$ cat src/rtl/f_ifu.sv
// Fetch-stage instruction unit: drives one request/response access per PC and
// holds the fetched word until the pipeline advances.
module f_ifu (
  input  logic        clk,
  input  logic        reset,
  input  logic [31:0] NPC,
  input  logic        Stall,
  input  logic        MDStall,
  output logic        imem_req,
  output logic [31:0] imem_addr,
  input  logic        imem_gnt,
  input  logic        imem_rvalid,
  input  logic [31:0] imem_rdata,
  output logic [31:0] PC,
  output logic [31:0] Instr,
  output logic        InstrValid,
  output logic        FetchBusy,
  output logic        AdEL,
  output logic        FetchErr
);

  typedef enum logic [1:0] {
    REQ  = 2'd0,
    WAIT = 2'd1,
    HOLD = 2'd2
  } state_t;

  state_t      state_r;
  logic [31:0] pc_r;
  logic [31:0] buf_r;
  logic [7:0]  cnt_r;
  logic        adel_r;
  logic        ferr_r;
  logic        req_r;
  logic        valid_r;

  logic        advance_s;
  logic        pc_ok_s;
  logic        npc_ok_s;

  function automatic logic addr_legal(input logic [31:0] a);
    return (a[1:0] == 2'b00) && (a >= 32'h0000_3000) && (a <= 32'h0000_6FFC);
  endfunction

  assign advance_s = (state_r == HOLD) && !Stall && !MDStall;
  assign pc_ok_s   = addr_legal(pc_r);
  assign npc_ok_s  = addr_legal(NPC);

  // Fetch FSM; req_r/valid_r are precomputed for the state being entered.
  always_ff @(posedge clk or posedge reset) begin
    if (reset) begin
      state_r <= REQ;
      pc_r    <= 32'h0000_3000;
      buf_r   <= 32'h0000_0000;
      cnt_r   <= 8'd0;
      adel_r  <= 1'b0;
      ferr_r  <= 1'b0;
      req_r   <= 1'b0;
      valid_r <= 1'b0;
    end else begin
      case (state_r)
        REQ: begin
          if (!pc_ok_s) begin
            state_r <= HOLD;
            buf_r   <= 32'h0000_0000;
            adel_r  <= 1'b1;
            valid_r <= 1'b1;
            req_r   <= 1'b0;
          end else if (req_r && imem_gnt) begin
            state_r <= WAIT;
            cnt_r   <= 8'd0;
            req_r   <= 1'b0;
          end else begin
            // Covers the first cycle after reset, when no request is out yet.
            req_r   <= 1'b1;
          end
        end
        WAIT: begin
          if (imem_rvalid) begin
            state_r <= HOLD;
            buf_r   <= imem_rdata;
            valid_r <= 1'b1;
          end else if (cnt_r >= 8'd254) begin
            // Counter reaches 255 this cycle with no response: give up.
            state_r <= HOLD;
            buf_r   <= 32'h0000_0000;
            ferr_r  <= 1'b1;
            valid_r <= 1'b1;
            cnt_r   <= 8'd255;
          end else begin
            cnt_r   <= cnt_r + 8'd1;
          end
        end
        HOLD: begin
          if (advance_s) begin
            state_r <= REQ;
            pc_r    <= NPC;
            buf_r   <= 32'h0000_0000;
            adel_r  <= 1'b0;
            ferr_r  <= 1'b0;
            valid_r <= 1'b0;
            req_r   <= npc_ok_s;
          end else begin
            state_r <= HOLD;
          end
        end
        default: begin
          state_r <= REQ;
          buf_r   <= 32'h0000_0000;
          adel_r  <= 1'b0;
          ferr_r  <= 1'b0;
          valid_r <= 1'b0;
          req_r   <= 1'b0;
        end
      endcase
    end
  end

  assign imem_req   = req_r;
  assign imem_addr  = pc_r;
  assign PC         = pc_r;
  assign Instr      = buf_r;
  assign InstrValid = valid_r;
  assign FetchBusy  = (state_r != HOLD);
  assign AdEL       = adel_r;
  assign FetchErr   = ferr_r;

endmodule

$ cat config.mk
export PLATFORM = asap7
export DESIGN_NAME = f_ifu
export DESIGN_NICKNAME = d
export VERILOG_FILES = /design/src/rtl/f_ifu.sv
export SDC_FILE = /design/constraint.sdc
export NUM_CORES = 1
export LEC_CHECK = 0
export ABC_AREA = 0
export BUFFER_PORTS_ARGS = -buffer_cell BUFx2_ASAP7_75t_R
export CELL_PAD_IN_SITES_DETAIL_PLACEMENT = 2
export CELL_PAD_IN_SITES_GLOBAL_PLACEMENT = 2
export CORE_MARGIN = 1.2
export CORE_UTILIZATION = 31
export CORNER = TC
export CTS_CLUSTER_DIAMETER = 30
export DETAILED_ROUTE_END_ITERATION = 7
export HOLD_SLACK_MARGIN = 5.0
export PLACE_DENSITY = 0.82
export SETUP_SLACK_MARGIN = 15.0
export SYNTH_ARGS = -nofsm -noshare
export SYNTH_HDL_FRONTEND = slang
export SYNTH_SLANG_ARGS = --single-unit
$ cat constraint.sdc
# times in ps, capacitances in fF
create_clock -name clk -period 480 [get_ports clk]
set_input_delay 144 -clock clk [delete_from_list [all_inputs] [get_ports clk]]
set_output_delay 144 -clock clk [all_outputs]
set_load 1 [all_outputs]
==> flow_metrics.py, run 1 <==
metrics = {
    "clock_tree": {
        "ctsRootBufferMaster": "BUFx4",
        "cts_sinks": 78,
        "cts_buffers": 9,
        "cts_buffer_depth": 2,
        "postCtsSetupBuffers": 0,
        "clock_latency_ps": 64,
        "htree_levels": 3,
        "ctsHoldBuffers": 0,
        "cts_tree": "built",
        "cts_resized": 0,
        "cts.reportedPaths.clkPinSlew_ps": 25,
    },
    "synthesis": {
        "seq_area_frac_synth_pct": 52.9,
        "synthTopCellsByArea": "DFFASRHQNx1 53%, OA21x2 6.4%, INVx1 6.0%, NAND2x1 5.9%, BUFx2 5.9%",
        "synth_top_flop_cell": "DFFASRHQNx1",
        "synth_warnings": 1,
        "yosysTopAreaCell": "DFFASRHQNx1",
        "synth_top_area_share_pct": 52.9,
        "synthTopCellsByCount": "78 x DFFASRHQNx1, 77 x INVx1, 45 x BUFx2",
        "ys_seq_elements": 78,
        "netlist_instances": 383,
        "syn_area_sq_um": 55.9,
        "async_flop_share_pct": 100,
        "ys_types": 36,
        "syn_avg_cell_area_sq_um": 0.146,
        "synth.most_common_cell": "DFFASRHQNx1",
    },
    "routing": {
        "wl_per_cell_um": 2.18,
        "vias": 4334,
        "wl_m4_um": 168,
        "drtIter0Drc": 73,
        "maxUsedRoutingLayer": "M5",
        "route.detailed.drc": 0,
        "wl_m3_um": 721,
        "m2_length_um": 568,
        "ant_nets": 0,
        "drt_pass1_iterations": 3,
        "drt_wl_total_um": 1520,
        "routed_via_density": 6.22,
    },
    "floorplanning": {
        "core_sq_um": 176,
        "die_x_um": 15.8,
        "die_area_sq_um": 251,
        "start_util_pct": 31.7,
        "rows": 49,
        "die_h_um": 15.8,
        "ios": 171,
    },
    "sta": {
        "fmax_mhz": 2670,
        "report.final.setup_viol": 0,
        "fin_crit_sh_pct": 78.1,
        "tightest_slew_ps": 219,
        "hold_violations": 0,
        "slew_headroom_pct": 31.5,
        "maxSlewViolCount": 0,
        "rsz0062_at_grt": "no",
        "clock_skew_ps": 4.38,
        "finalSetupTns_ps": 0,
        "period_needed_ps": 375,
    },
    "grt": {
        "overflow": 0,
        "grt_pass1_vias": 4439,
        "gr-usage-all-layers_pct": 7.42,
        "grt_start_max_net_pins": 57,
        "grt_pass1_wl_um": 2340,
    },
    "critical_path": {
        "cp.arrival_ps": 231,
        "crit_type": "flop to primary output",
        "critPathRequiredTime_ps": 336,
        "crit_path_end_kind": "primary output",
        "crit_fanout": 9,
        "worst_setup_path_start_kind": "flop",
    },
    "place": {
        "gp_congestion": 0.542,
        "hpwl_um": 1200,
        "numPortBuffers": 170,
    },
    "flow_run": {
        "drv_cap": 0,
    },
    "cells_and_area": {
        "fin_nets": 664,
        "num_antenna_cells": 0,
        "drive_gt1_share_pct": 42.7,
        "final_core_util_pct": 41.1,
        "area_growth_pct": 29.8,
        "n_fill_cell": 1127,
    },
    "power": {
        "leakage_nw": 49.8,
        "power_density_nw_per_um2": 9370,
        "max-vdd-ir-drop_mv": 1.79,
    },
    "hold_path": {
        "min-delay-path-class": "flop to flop",
    },
    "status": {
        "status": "finished clean",
    },
}
-- registers in the layout, summed over array words and instances (netlist names) --
name        count
imem_req        1
FetchErr        1
Instr          32
AdEL            1
PC             32
cnt_r           8
state_r         2
InstrValid      1
-- critical path, stage by stage, from the launching register on --
cell and delay [ps]:
DFFASRHQNx1 99, NAND2x1 39, BUFx2 27
-- logic make-up after synthesis --
family                    share of synthesized area [%]
buffers and inverters                              13.8
AOI/OAI and AO/OA                                  18.7
DFF                                                52.9
and+or+nand+nor                                    13.1
xor gates and xnor gates                           1.43
other                                            0.0782
-- where the power goes --
group          internal (W)  switching, W  leakage (nW)
sequential         0.000221     0.0000504          12.8
clock             0.0000569     0.0000687          2.14
combinational      0.000150      0.000133          34.9
total              0.000428      0.000252          49.8
-- metal layers --
layer | vias up | global-route usage, %
M7 | - | 0
M6 | 0 | 0
M5 | 0 | 2.31
M4 | 76 | 3.68
M3 | 288 | 15.0
M2 | 2389 | 15.3
M1 | 1581 | -
-- through the flow --
stage          worst slack (ps)  power, W  area [sq um]  instances  hold WS [ps]
3_3_place_gp                114  0.000558          70.9        681          62.0
5_1_grt                    92.9  0.000713          72.6        697          64.4
6_report                    105  0.000681          72.6        697          61.6
4_1_cts                     102  0.000689          72.6        697          62.0
3_5_place_dp                112  0.000564          70.9        681          62.9
2_1_floorplan              36.2  0.000485          59.3        460          59.7
-- worst paths after layout --
check,cells after the start,slack (ps),start,to
max,2,105,state_r[0]$_DFFE_PP0P_,FetchBusy
max reg2reg,5,126,cnt_r[3]$_DFFE_PP0P_,Instr[8]$_DFFE_PP0P_
min reg2reg,1,62,cnt_r[4]$_DFFE_PP0P_,cnt_r[4]$_DFFE_PP0P_
min,1,62,cnt_r[4]$_DFFE_PP0P_,cnt_r[4]$_DFFE_PP0P_
min in group asynchronous,2,107,reset,Instr[3]$_DFFE_PP0P_
max in group asynchronous,3,261,reset,Instr[15]$_DFFE_PP0P_
-- placed cells by master, fill, tap and decap left out, types with 3 or more instances in the layout --
| master | synthesis | final |
|---|---|---|
| INVx1 | 77 | 76 |
| AO32x1 | 23 | 23 |
| AND2x2 | 4 | 4 |
| XNOR2x2 | 4 | 4 |
| OR4x1 | 6 | 6 |
| TIEHIx1 | 1 | 78 |
| BUFx3 | 1 | 4 |
| OR5x1 | 3 | 3 |
| OA21x2 | 35 | 35 |
| NOR2x1 | 4 | 4 |
| BUFx10 | 0 | 3 |
| BUFx2 | 45 | 171 |
| DFFASRHQNx1 | 78 | 78 |
| AND4x1 | 7 | 7 |
| INVx4 | 1 | 4 |
| OAI21x1 | 9 | 9 |
| NAND2x1 | 38 | 38 |
| OR3x1 | 5 | 5 |
| AO32x2 | 11 | 11 |
| AO21x1 | 8 | 8 |
| BUFx4 | 0 | 9 |
-- final cells by class --
class / instances / area [sq um] / area share, %
flip-flops and latches: 78 / 29.6 / 40.7
multi-input cells: 174 / 18.6 / 25.6
repair buffers: 175 / 12.9 / 17.8
inverters: 78 / 3.47 / 4.78
tie cells: 78 / 3.41 / 4.70
well taps: 98 / 2.86 / 3.94
clock buffers: 12 / 1.40 / 1.93
clock inverters: 4 / 0.335 / 0.462
(Power assumes the default switching activity.)
==> run 2, diff against run 1 <==
==> constraint.sdc (replaced) <==
# times in ps, capacitances in fF
create_clock -name clk -period 357 [get_ports clk]
set_input_delay 107.1 -clock clk [delete_from_list [all_inputs] [get_ports clk]]
set_output_delay 107.1 -clock clk [all_outputs]
set_load 1 [all_outputs]
==> run 2 against run 1 <==
- hold slack worse by 14 ps
- critical path type is now flop to flop
- register-to-register slack worse by 100 ps
- wire length up 1.2%
- via count up 0.97%
- combinational power up 38%
- flip-flop and latch count unchanged
- count of clock-buffer cells in the layout down 2
- setup slack worse by 82 ps
- first-iteration DRC count up 56%
- clock power up 37%
- clock skew up 0.23 ps
==> flow_metrics.py, run 2 (synthesis gave the netlist of run 1 again) <==
metrics = {
    "routing": {
        "drtIter0Drc": 114,
        "drt_wl_total_um": 1530,
        "maxUsedRoutingLayer": "M5",
        "wl_m4_um": 183,
        "vias": 4376,
        "m2_length_um": 592,
        "wl_per_cell_um": 2.18,
        "route.detailed.drc": 0,
        "drt_pass1_iterations": 3,
        "ant_nets": 0,
        "routed_via_density": 6.22,
        "wl_m3_um": 684,
    },
    "clock_tree": {
        "cts_buffer_depth": 2,
        "htree_levels": 3,
        "cts_buffers": 9,
        "clock_latency_ps": 65,
        "cts_tree": "built",
        "ctsRootBufferMaster": "BUFx4",
        "ctsHoldBuffers": 0,
        "cts_sinks": 78,
        "cts.reportedPaths.clkPinSlew_ps": 26,
    },
    "power": {
        "max-vdd-ir-drop_mv": 2.38,
        "sw_frac_of_total_pct": 38.3,
        "clkPwrFrac_pct": 18.5,
        "power.share.sequential_pct": 39.1,
        "power_density_nw_per_um2": 12600,
        "p_switching_w": 0.000355,
        "p_int_w": 0.000571,
        "leakage_nw": 50.7,
        "p_comb_share_pct": 42.4,
    },
    "grt": {
        "grt_pass1_vias": 4349,
        "grt_start_max_net_pins": 39,
        "gr-usage-all-layers_pct": 7.41,
        "grt_pass1_wl_um": 2350,
        "overflow": 0,
    },
    "sta": {
        "finalSetupTns_ps": 0,
        "report.final.setup_viol": 0,
        "clock_skew_ps": 4.62,
        "slew_headroom_pct": 64.8,
        "period_needed_ps": 333,
        "hold_violations": 0,
        "maxSlewViolCount": 0,
        "rsz0062_at_grt": "no",
        "tightest_slew_ps": 113,
        "fmax_mhz": 3000,
        "hold_ws_ps": 47.8,
        "fin_crit_sh_pct": 93.4,
    },
    "floorplanning": {
        "ios": 171,
        "die_area_sq_um": 251,
        "start_util_pct": 31.7,
        "die_x_um": 15.8,
        "core_sq_um": 176,
        "die_h_um": 15.8,
        "rows": 49,
    },
    "flow_run": {
        "drv_cap": 0,
    },
    "critical_path": {
        "crit_fanout": 16,
        "cp.arrival_ps": 394,
        "worst_setup_path_start_kind": "flop",
        "crit_path_end_kind": "flop",
        "max_stage_delay_ps": 75,
        "crit_type": "flop to flop",
        "path_cells": "OR3x2 > OR5x2 > NAND2x2 > NAND3x1 > AO32x2",
        "cp_slowest_cell": "DFFASRHQNx1",
        "critPathRequiredTime_ps": 417,
    },
    "cells_and_area": {
        "fin_nets": 670,
        "drive_gt1_share_pct": 43.3,
        "area_growth_pct": 31.2,
        "num_antenna_cells": 0,
        "layout.cells.most_common_list": "170 x BUFx2, 78 x DFFASRHQNx1, 78 x TIEHIx1, 76 x INVx1, 38 x NAND2x1",
        "final_common_cell": "BUFx2",
        "final_cells": 703,
    },
    "place": {
        "gp_congestion": 0.533,
        "placedCellCount": 683,
        "numPortBuffers": 170,
        "hpwl_um": 1190,
    },
    "status": {
        "status": "finished clean",
    },
    "hold_path": {
        "min-delay-path-class": "input pin to asynchronous set/reset pin",
    },
}
[run 2: cell count changes in the layout (fill, tap and decap cells not counted), sizes merged]
| cell | before | now |
|---|---|---|
| BUF | 187 | 190 |
| CKINVDC | 0 | 1 |
| INV | 82 | 83 |
| NAND3 | 1 | 2 |
[run 2: path summary, 6_finish.rpt]
check / endpoint / from / cells past startpoint / slack, ps
worst max-delay path: InstrValid$_DFFE_PP0P_ / cnt_r[4]$_DFFE_PP0P_ / 5 / 24
worst min-delay path: PC[11]$_DFFE_PP0P_ / reset / 2 / 48
worst max register to register: InstrValid$_DFFE_PP0P_ / cnt_r[4]$_DFFE_PP0P_ / 5 / 24
worst min register to register: cnt_r[4]$_DFFE_PP0P_ / cnt_r[4]$_DFFE_PP0P_ / 1 / 63
max in group asynchronous: PC[24]$_DFFE_PP0P_ / reset / 3 / 212
min in group clk: PC[3]$_DFFE_PP0P_ / NPC[3] / 2 / 60
[run 2: area by class of cell]
| cell class | count | area (sq um) |
|---|---|---|
| clock buffer | 10 | 1.12 |
| clock inverter | 6 | 0.846 |
| fill | 1118 | 103 |
| inverter | 78 | 3.47 |
| multi-input combinational | 175 | 18.8 |
| sequential | 78 | 29.6 |
| tap | 98 | 2.86 |
| tie | 78 | 3.41 |
| timing repair buffer | 180 | 13.3 |
[run 2: metal layers]
layer | GRT usage [%] | vias up
M1 | - | 1596
M3 | 13.8 | 278
M6 | 0 | 0
M5 | 2.77 | 0
M2 | 16.0 | 2423
M7 | 0 | -
M4 | 3.99 | 79
[run 2: worst max-delay path: cells and delay by family, from the launching register on]
kind            cells  cell delay [ps]
compound gates      1               55
simple gates        4              196
flops               1               75
[run 2: metrics by stage]
stage / area, sq um / setup slack [ps] / utilization [%] / total power, W
detailed placement: 71.0 / 16.0 / 40.2 / 0.000756
CTS: 73.1 / 21.1 / 41.4 / 0.000928
finish: 73.4 / 23.7 / 41.6 / 0.000926
floorplan: 59.3 / 63.3 / - / 0.000651
global route: 73.4 / 16.4 / 41.6 / 0.000970
global placement: 71.0 / 23.2 / 40.2 / 0.000747
[run 2: power groups by stage]
| stage | Sequential, W | Combinational (W) | Clock, W |
|---|---|---|---|
| CTS | 0.000365 | 0.000388 | 0.000175 |
| global placement | 0.000374 | 0.000374 | 0 |
| finish | 0.000362 | 0.000392 | 0.000172 |
| detailed placement | 0.000376 | 0.000380 | 0 |
| floorplan | 0.000360 | 0.000291 | 0 |
| global route | 0.000368 | 0.000418 | 0.000184 |
[run 2: repair_timing]
item | CTS | global route
setup buffers | 1 | 2
endpoints found under the hold margin | 0 | 0
resized for setup | 1 | 0
cloned | 0 | 1
endpoints found under the setup margin | 12 | 12
pin swaps | 1 | 0
==> run 3, diff against run 2 <==
--- a/config.mk
+++ b/config.mk
@@ -9,12 +9,12 @@
 export BUFFER_PORTS_ARGS = -buffer_cell BUFx2_ASAP7_75t_R
 export CELL_PAD_IN_SITES_DETAIL_PLACEMENT = 2
 export CELL_PAD_IN_SITES_GLOBAL_PLACEMENT = 2
+export CORE_ASPECT_RATIO = 0.5
 export CORE_MARGIN = 1.2
 export CORE_UTILIZATION = 31
 export CORNER = TC
 export CTS_CLUSTER_DIAMETER = 30
 export DETAILED_ROUTE_END_ITERATION = 7
-export HOLD_SLACK_MARGIN = 5.0
 export PLACE_DENSITY = 0.82
 export SETUP_SLACK_MARGIN = 15.0
 export SYNTH_ARGS = -nofsm -noshare
==> run 3 against run 2 <==
- clock skew down 0.74 ps
- sequential share of layout area grew 0.45 points
- critical path depth grew 1
- hold slack gained 15 ps
- sequential power rose by 1%
==> flow_metrics.py, run 3 (synthesis gave the netlist of run 1 again) <==
metrics = {
    "sta": {
        "hold_violations": 0,
        "hold_ws_ps": 63.1,
        "tightest_slew_ps": 135,
        "period_needed_ps": 316,
        "clock_skew_ps": 3.88,
        "rsz0062_at_grt": "no",
        "slew_headroom_pct": 57.8,
        "report.final.setup_viol": 0,
        "finalSetupTns_ps": 0,
        "maxSlewViolCount": 0,
        "fin_crit_sh_pct": 88.7,
        "fmax_mhz": 3160,
    },
    "critical_path": {
        "crit_type": "flop to flop",
        "worst_setup_path_start_kind": "flop",
        "path_cells": "OR3x2 > OR5x1 > NAND2x2 > NAND3x2 > BUFx6f > AO32x2",
        "critPathRequiredTime_ps": 415,
        "critPathBufInv": 1,
        "rrSetupSlack_ps": 41,
        "cp.arrival_ps": 375,
        "crit_path_end_kind": "flop",
        "max_stage_delay_ps": 79,
        "critPathTopFamily": "simple AND/OR/NAND/NOR gates",
        "reg2reg_depth": 6,
        "rr_endpoint": "Instr[20]$_DFFE_PP0P_",
        "cp_slowest_cell": "DFFASRHQNx1",
        "worstReg2RegStart": "cnt_r[3]$_DFFE_PP0P_",
        "crit_fanout": 18,
    },
    "cells_and_area": {
        "multi_input_area_sq_um": 18.6,
        "fin_nets": 670,
        "final_common_cell": "BUFx2",
        "layout.cells.most_common_list": "170 x BUFx2, 78 x DFFASRHQNx1, 78 x TIEHIx1, 76 x INVx1, 38 x NAND2x1",
        "num_antenna_cells": 0,
        "final_core_util_pct": 41.8,
        "area_growth_pct": 29.8,
        "postLayoutCellArea_sq_um": 72.6,
        "n_fill_cell": 1108,
        "regArea_sq_um": 29.6,
        "drive_gt1_share_pct": 43.3,
    },
    "floorplanning": {
        "rows": 34,
        "start_util_pct": 32.2,
        "die_area_sq_um": 255,
        "die_x_um": 21.4,
        "ios": 171,
        "die_h_um": 11.9,
        "core_sq_um": 174,
    },
    "grt": {
        "grt_pass1_vias": 4385,
        "gr-usage-all-layers_pct": 7.19,
        "overflow": 0,
        "grt_start_max_net_pins": 44,
        "grt_pass1_wl_um": 2300,
    },
    "routing": {
        "maxUsedRoutingLayer": "M5",
        "route.detailed.drc": 0,
        "wl_m3_um": 732,
        "wl_m4_um": 110,
        "drt_wl_total_um": 1510,
        "ant_nets": 0,
        "routed_via_density": 6.43,
        "drtIter0Drc": 135,
        "vias": 4325,
        "m2_length_um": 548,
        "wl_per_cell_um": 2.24,
        "drt_pass1_iterations": 4,
    },
    "hold_path": {
        "min_from": "imem_rdata[1]",
        "worstHoldPathCells": 2,
        "min-delay-path-class": "input pin to flop",
        "hold_path_end": "Instr[1]$_DFFE_PP0P_",
    },
    "clock_tree": {
        "cts_buffer_depth": 2,
        "cts_buffers": 9,
        "htree_levels": 3,
        "ctsRootBufferMaster": "BUFx4",
        "postCtsSetupBuffers": 0,
        "clock_latency_ps": 64,
        "cts_resized": 0,
        "cts_tree": "built",
        "cts.reportedPaths.clkPinSlew_ps": 25,
        "ctsHoldBuffers": 0,
        "cts_sinks": 78,
    },
    "place": {
        "placed_cell_area_sq_um": 70.6,
        "hpwl_um": 1180,
        "numPortBuffers": 170,
        "gp_congestion": 0.549,
    },
    "status": {
        "status": "finished clean",
    },
    "power": {
        "power_density_nw_per_um2": 12900,
        "max-vdd-ir-drop_mv": 2.55,
        "leakage_nw": 51.2,
    },
    "flow_run": {
        "drv_cap": 0,
    },
}
## run 3: cell count changes in the layout (fill, tap and decap cells not counted)
| cell | change |
|---|---|
| NAND3x1 | -1 |
| INVx3 | +2 |
| BUFx3 | -1 |
| BUFx8 | +5 |
| INVx4 | -1 |
| OR5x1 | +1 |
| CKINVDCx5p33 | -1 |
| INVx6 | -2 |
| BUFx6f | +1 |
| INVx5 | -2 |
| OR5x2 | -1 |
## run 3: worst max path at each step
stage	from	end	cells after the start
6_report	cnt_r[3]$_DFFE_PP0P_	Instr[20]$_DFFE_PP0P_	6
5_1_grt	state_r[1]$_DFFE_PP0P_	FetchBusy	3
4_1_cts	state_r[0]$_DFFE_PP0P_	FetchBusy	3
3_5_place_dp	NPC[19]	imem_req$_DFFE_PP0P_	6
3_3_place_gp	NPC[19]	imem_req$_DFFE_PP0P_	6
2_1_floorplan	NPC[19]	imem_req$_DFFE_PP0P_	5
## run 3: final cells by class
cell class / count / share of cell area [%]
Sequential cell: 78 / 40.7
Timing Repair Buffer: 181 / 18.7
Inverter: 78 / 4.78
Tap cell: 68 / 2.73
Multi-Input combinational cell: 174 / 25.7
Clock inverter: 2 / 0.201
Tie cell: 78 / 4.70
Clock buffer: 14 / 2.47
## run 3: per-stage QoR
step	std cells	power, W	setup WS, ps
after floorplan	460	0.000651	63.3
final	673	0.000933	40.5
after global placement	657	0.000758	34.7
after detailed placement	657	0.000764	32.3
after CTS	673	0.000946	37.3
after global routing	673	0.000977	31.1
## run 3: report_power, final
part | total (W) | internal, W | switching, W | leakage (nW)
Clock | 0.000183 | 0.0000941 | 0.0000888 | 2.42
Sequential | 0.000366 | 0.000297 | 0.0000685 | 12.8
Combinational | 0.000385 | 0.000207 | 0.000178 | 36.0
## run 3: per-layer routing
metal  global-route usage (%)  vias up
M3                       14.8      245
M6                          0        0
M5                       3.27        0
M2                       14.5     2352
M4                       2.61      135
M7                          0        -
M1                          -     1593
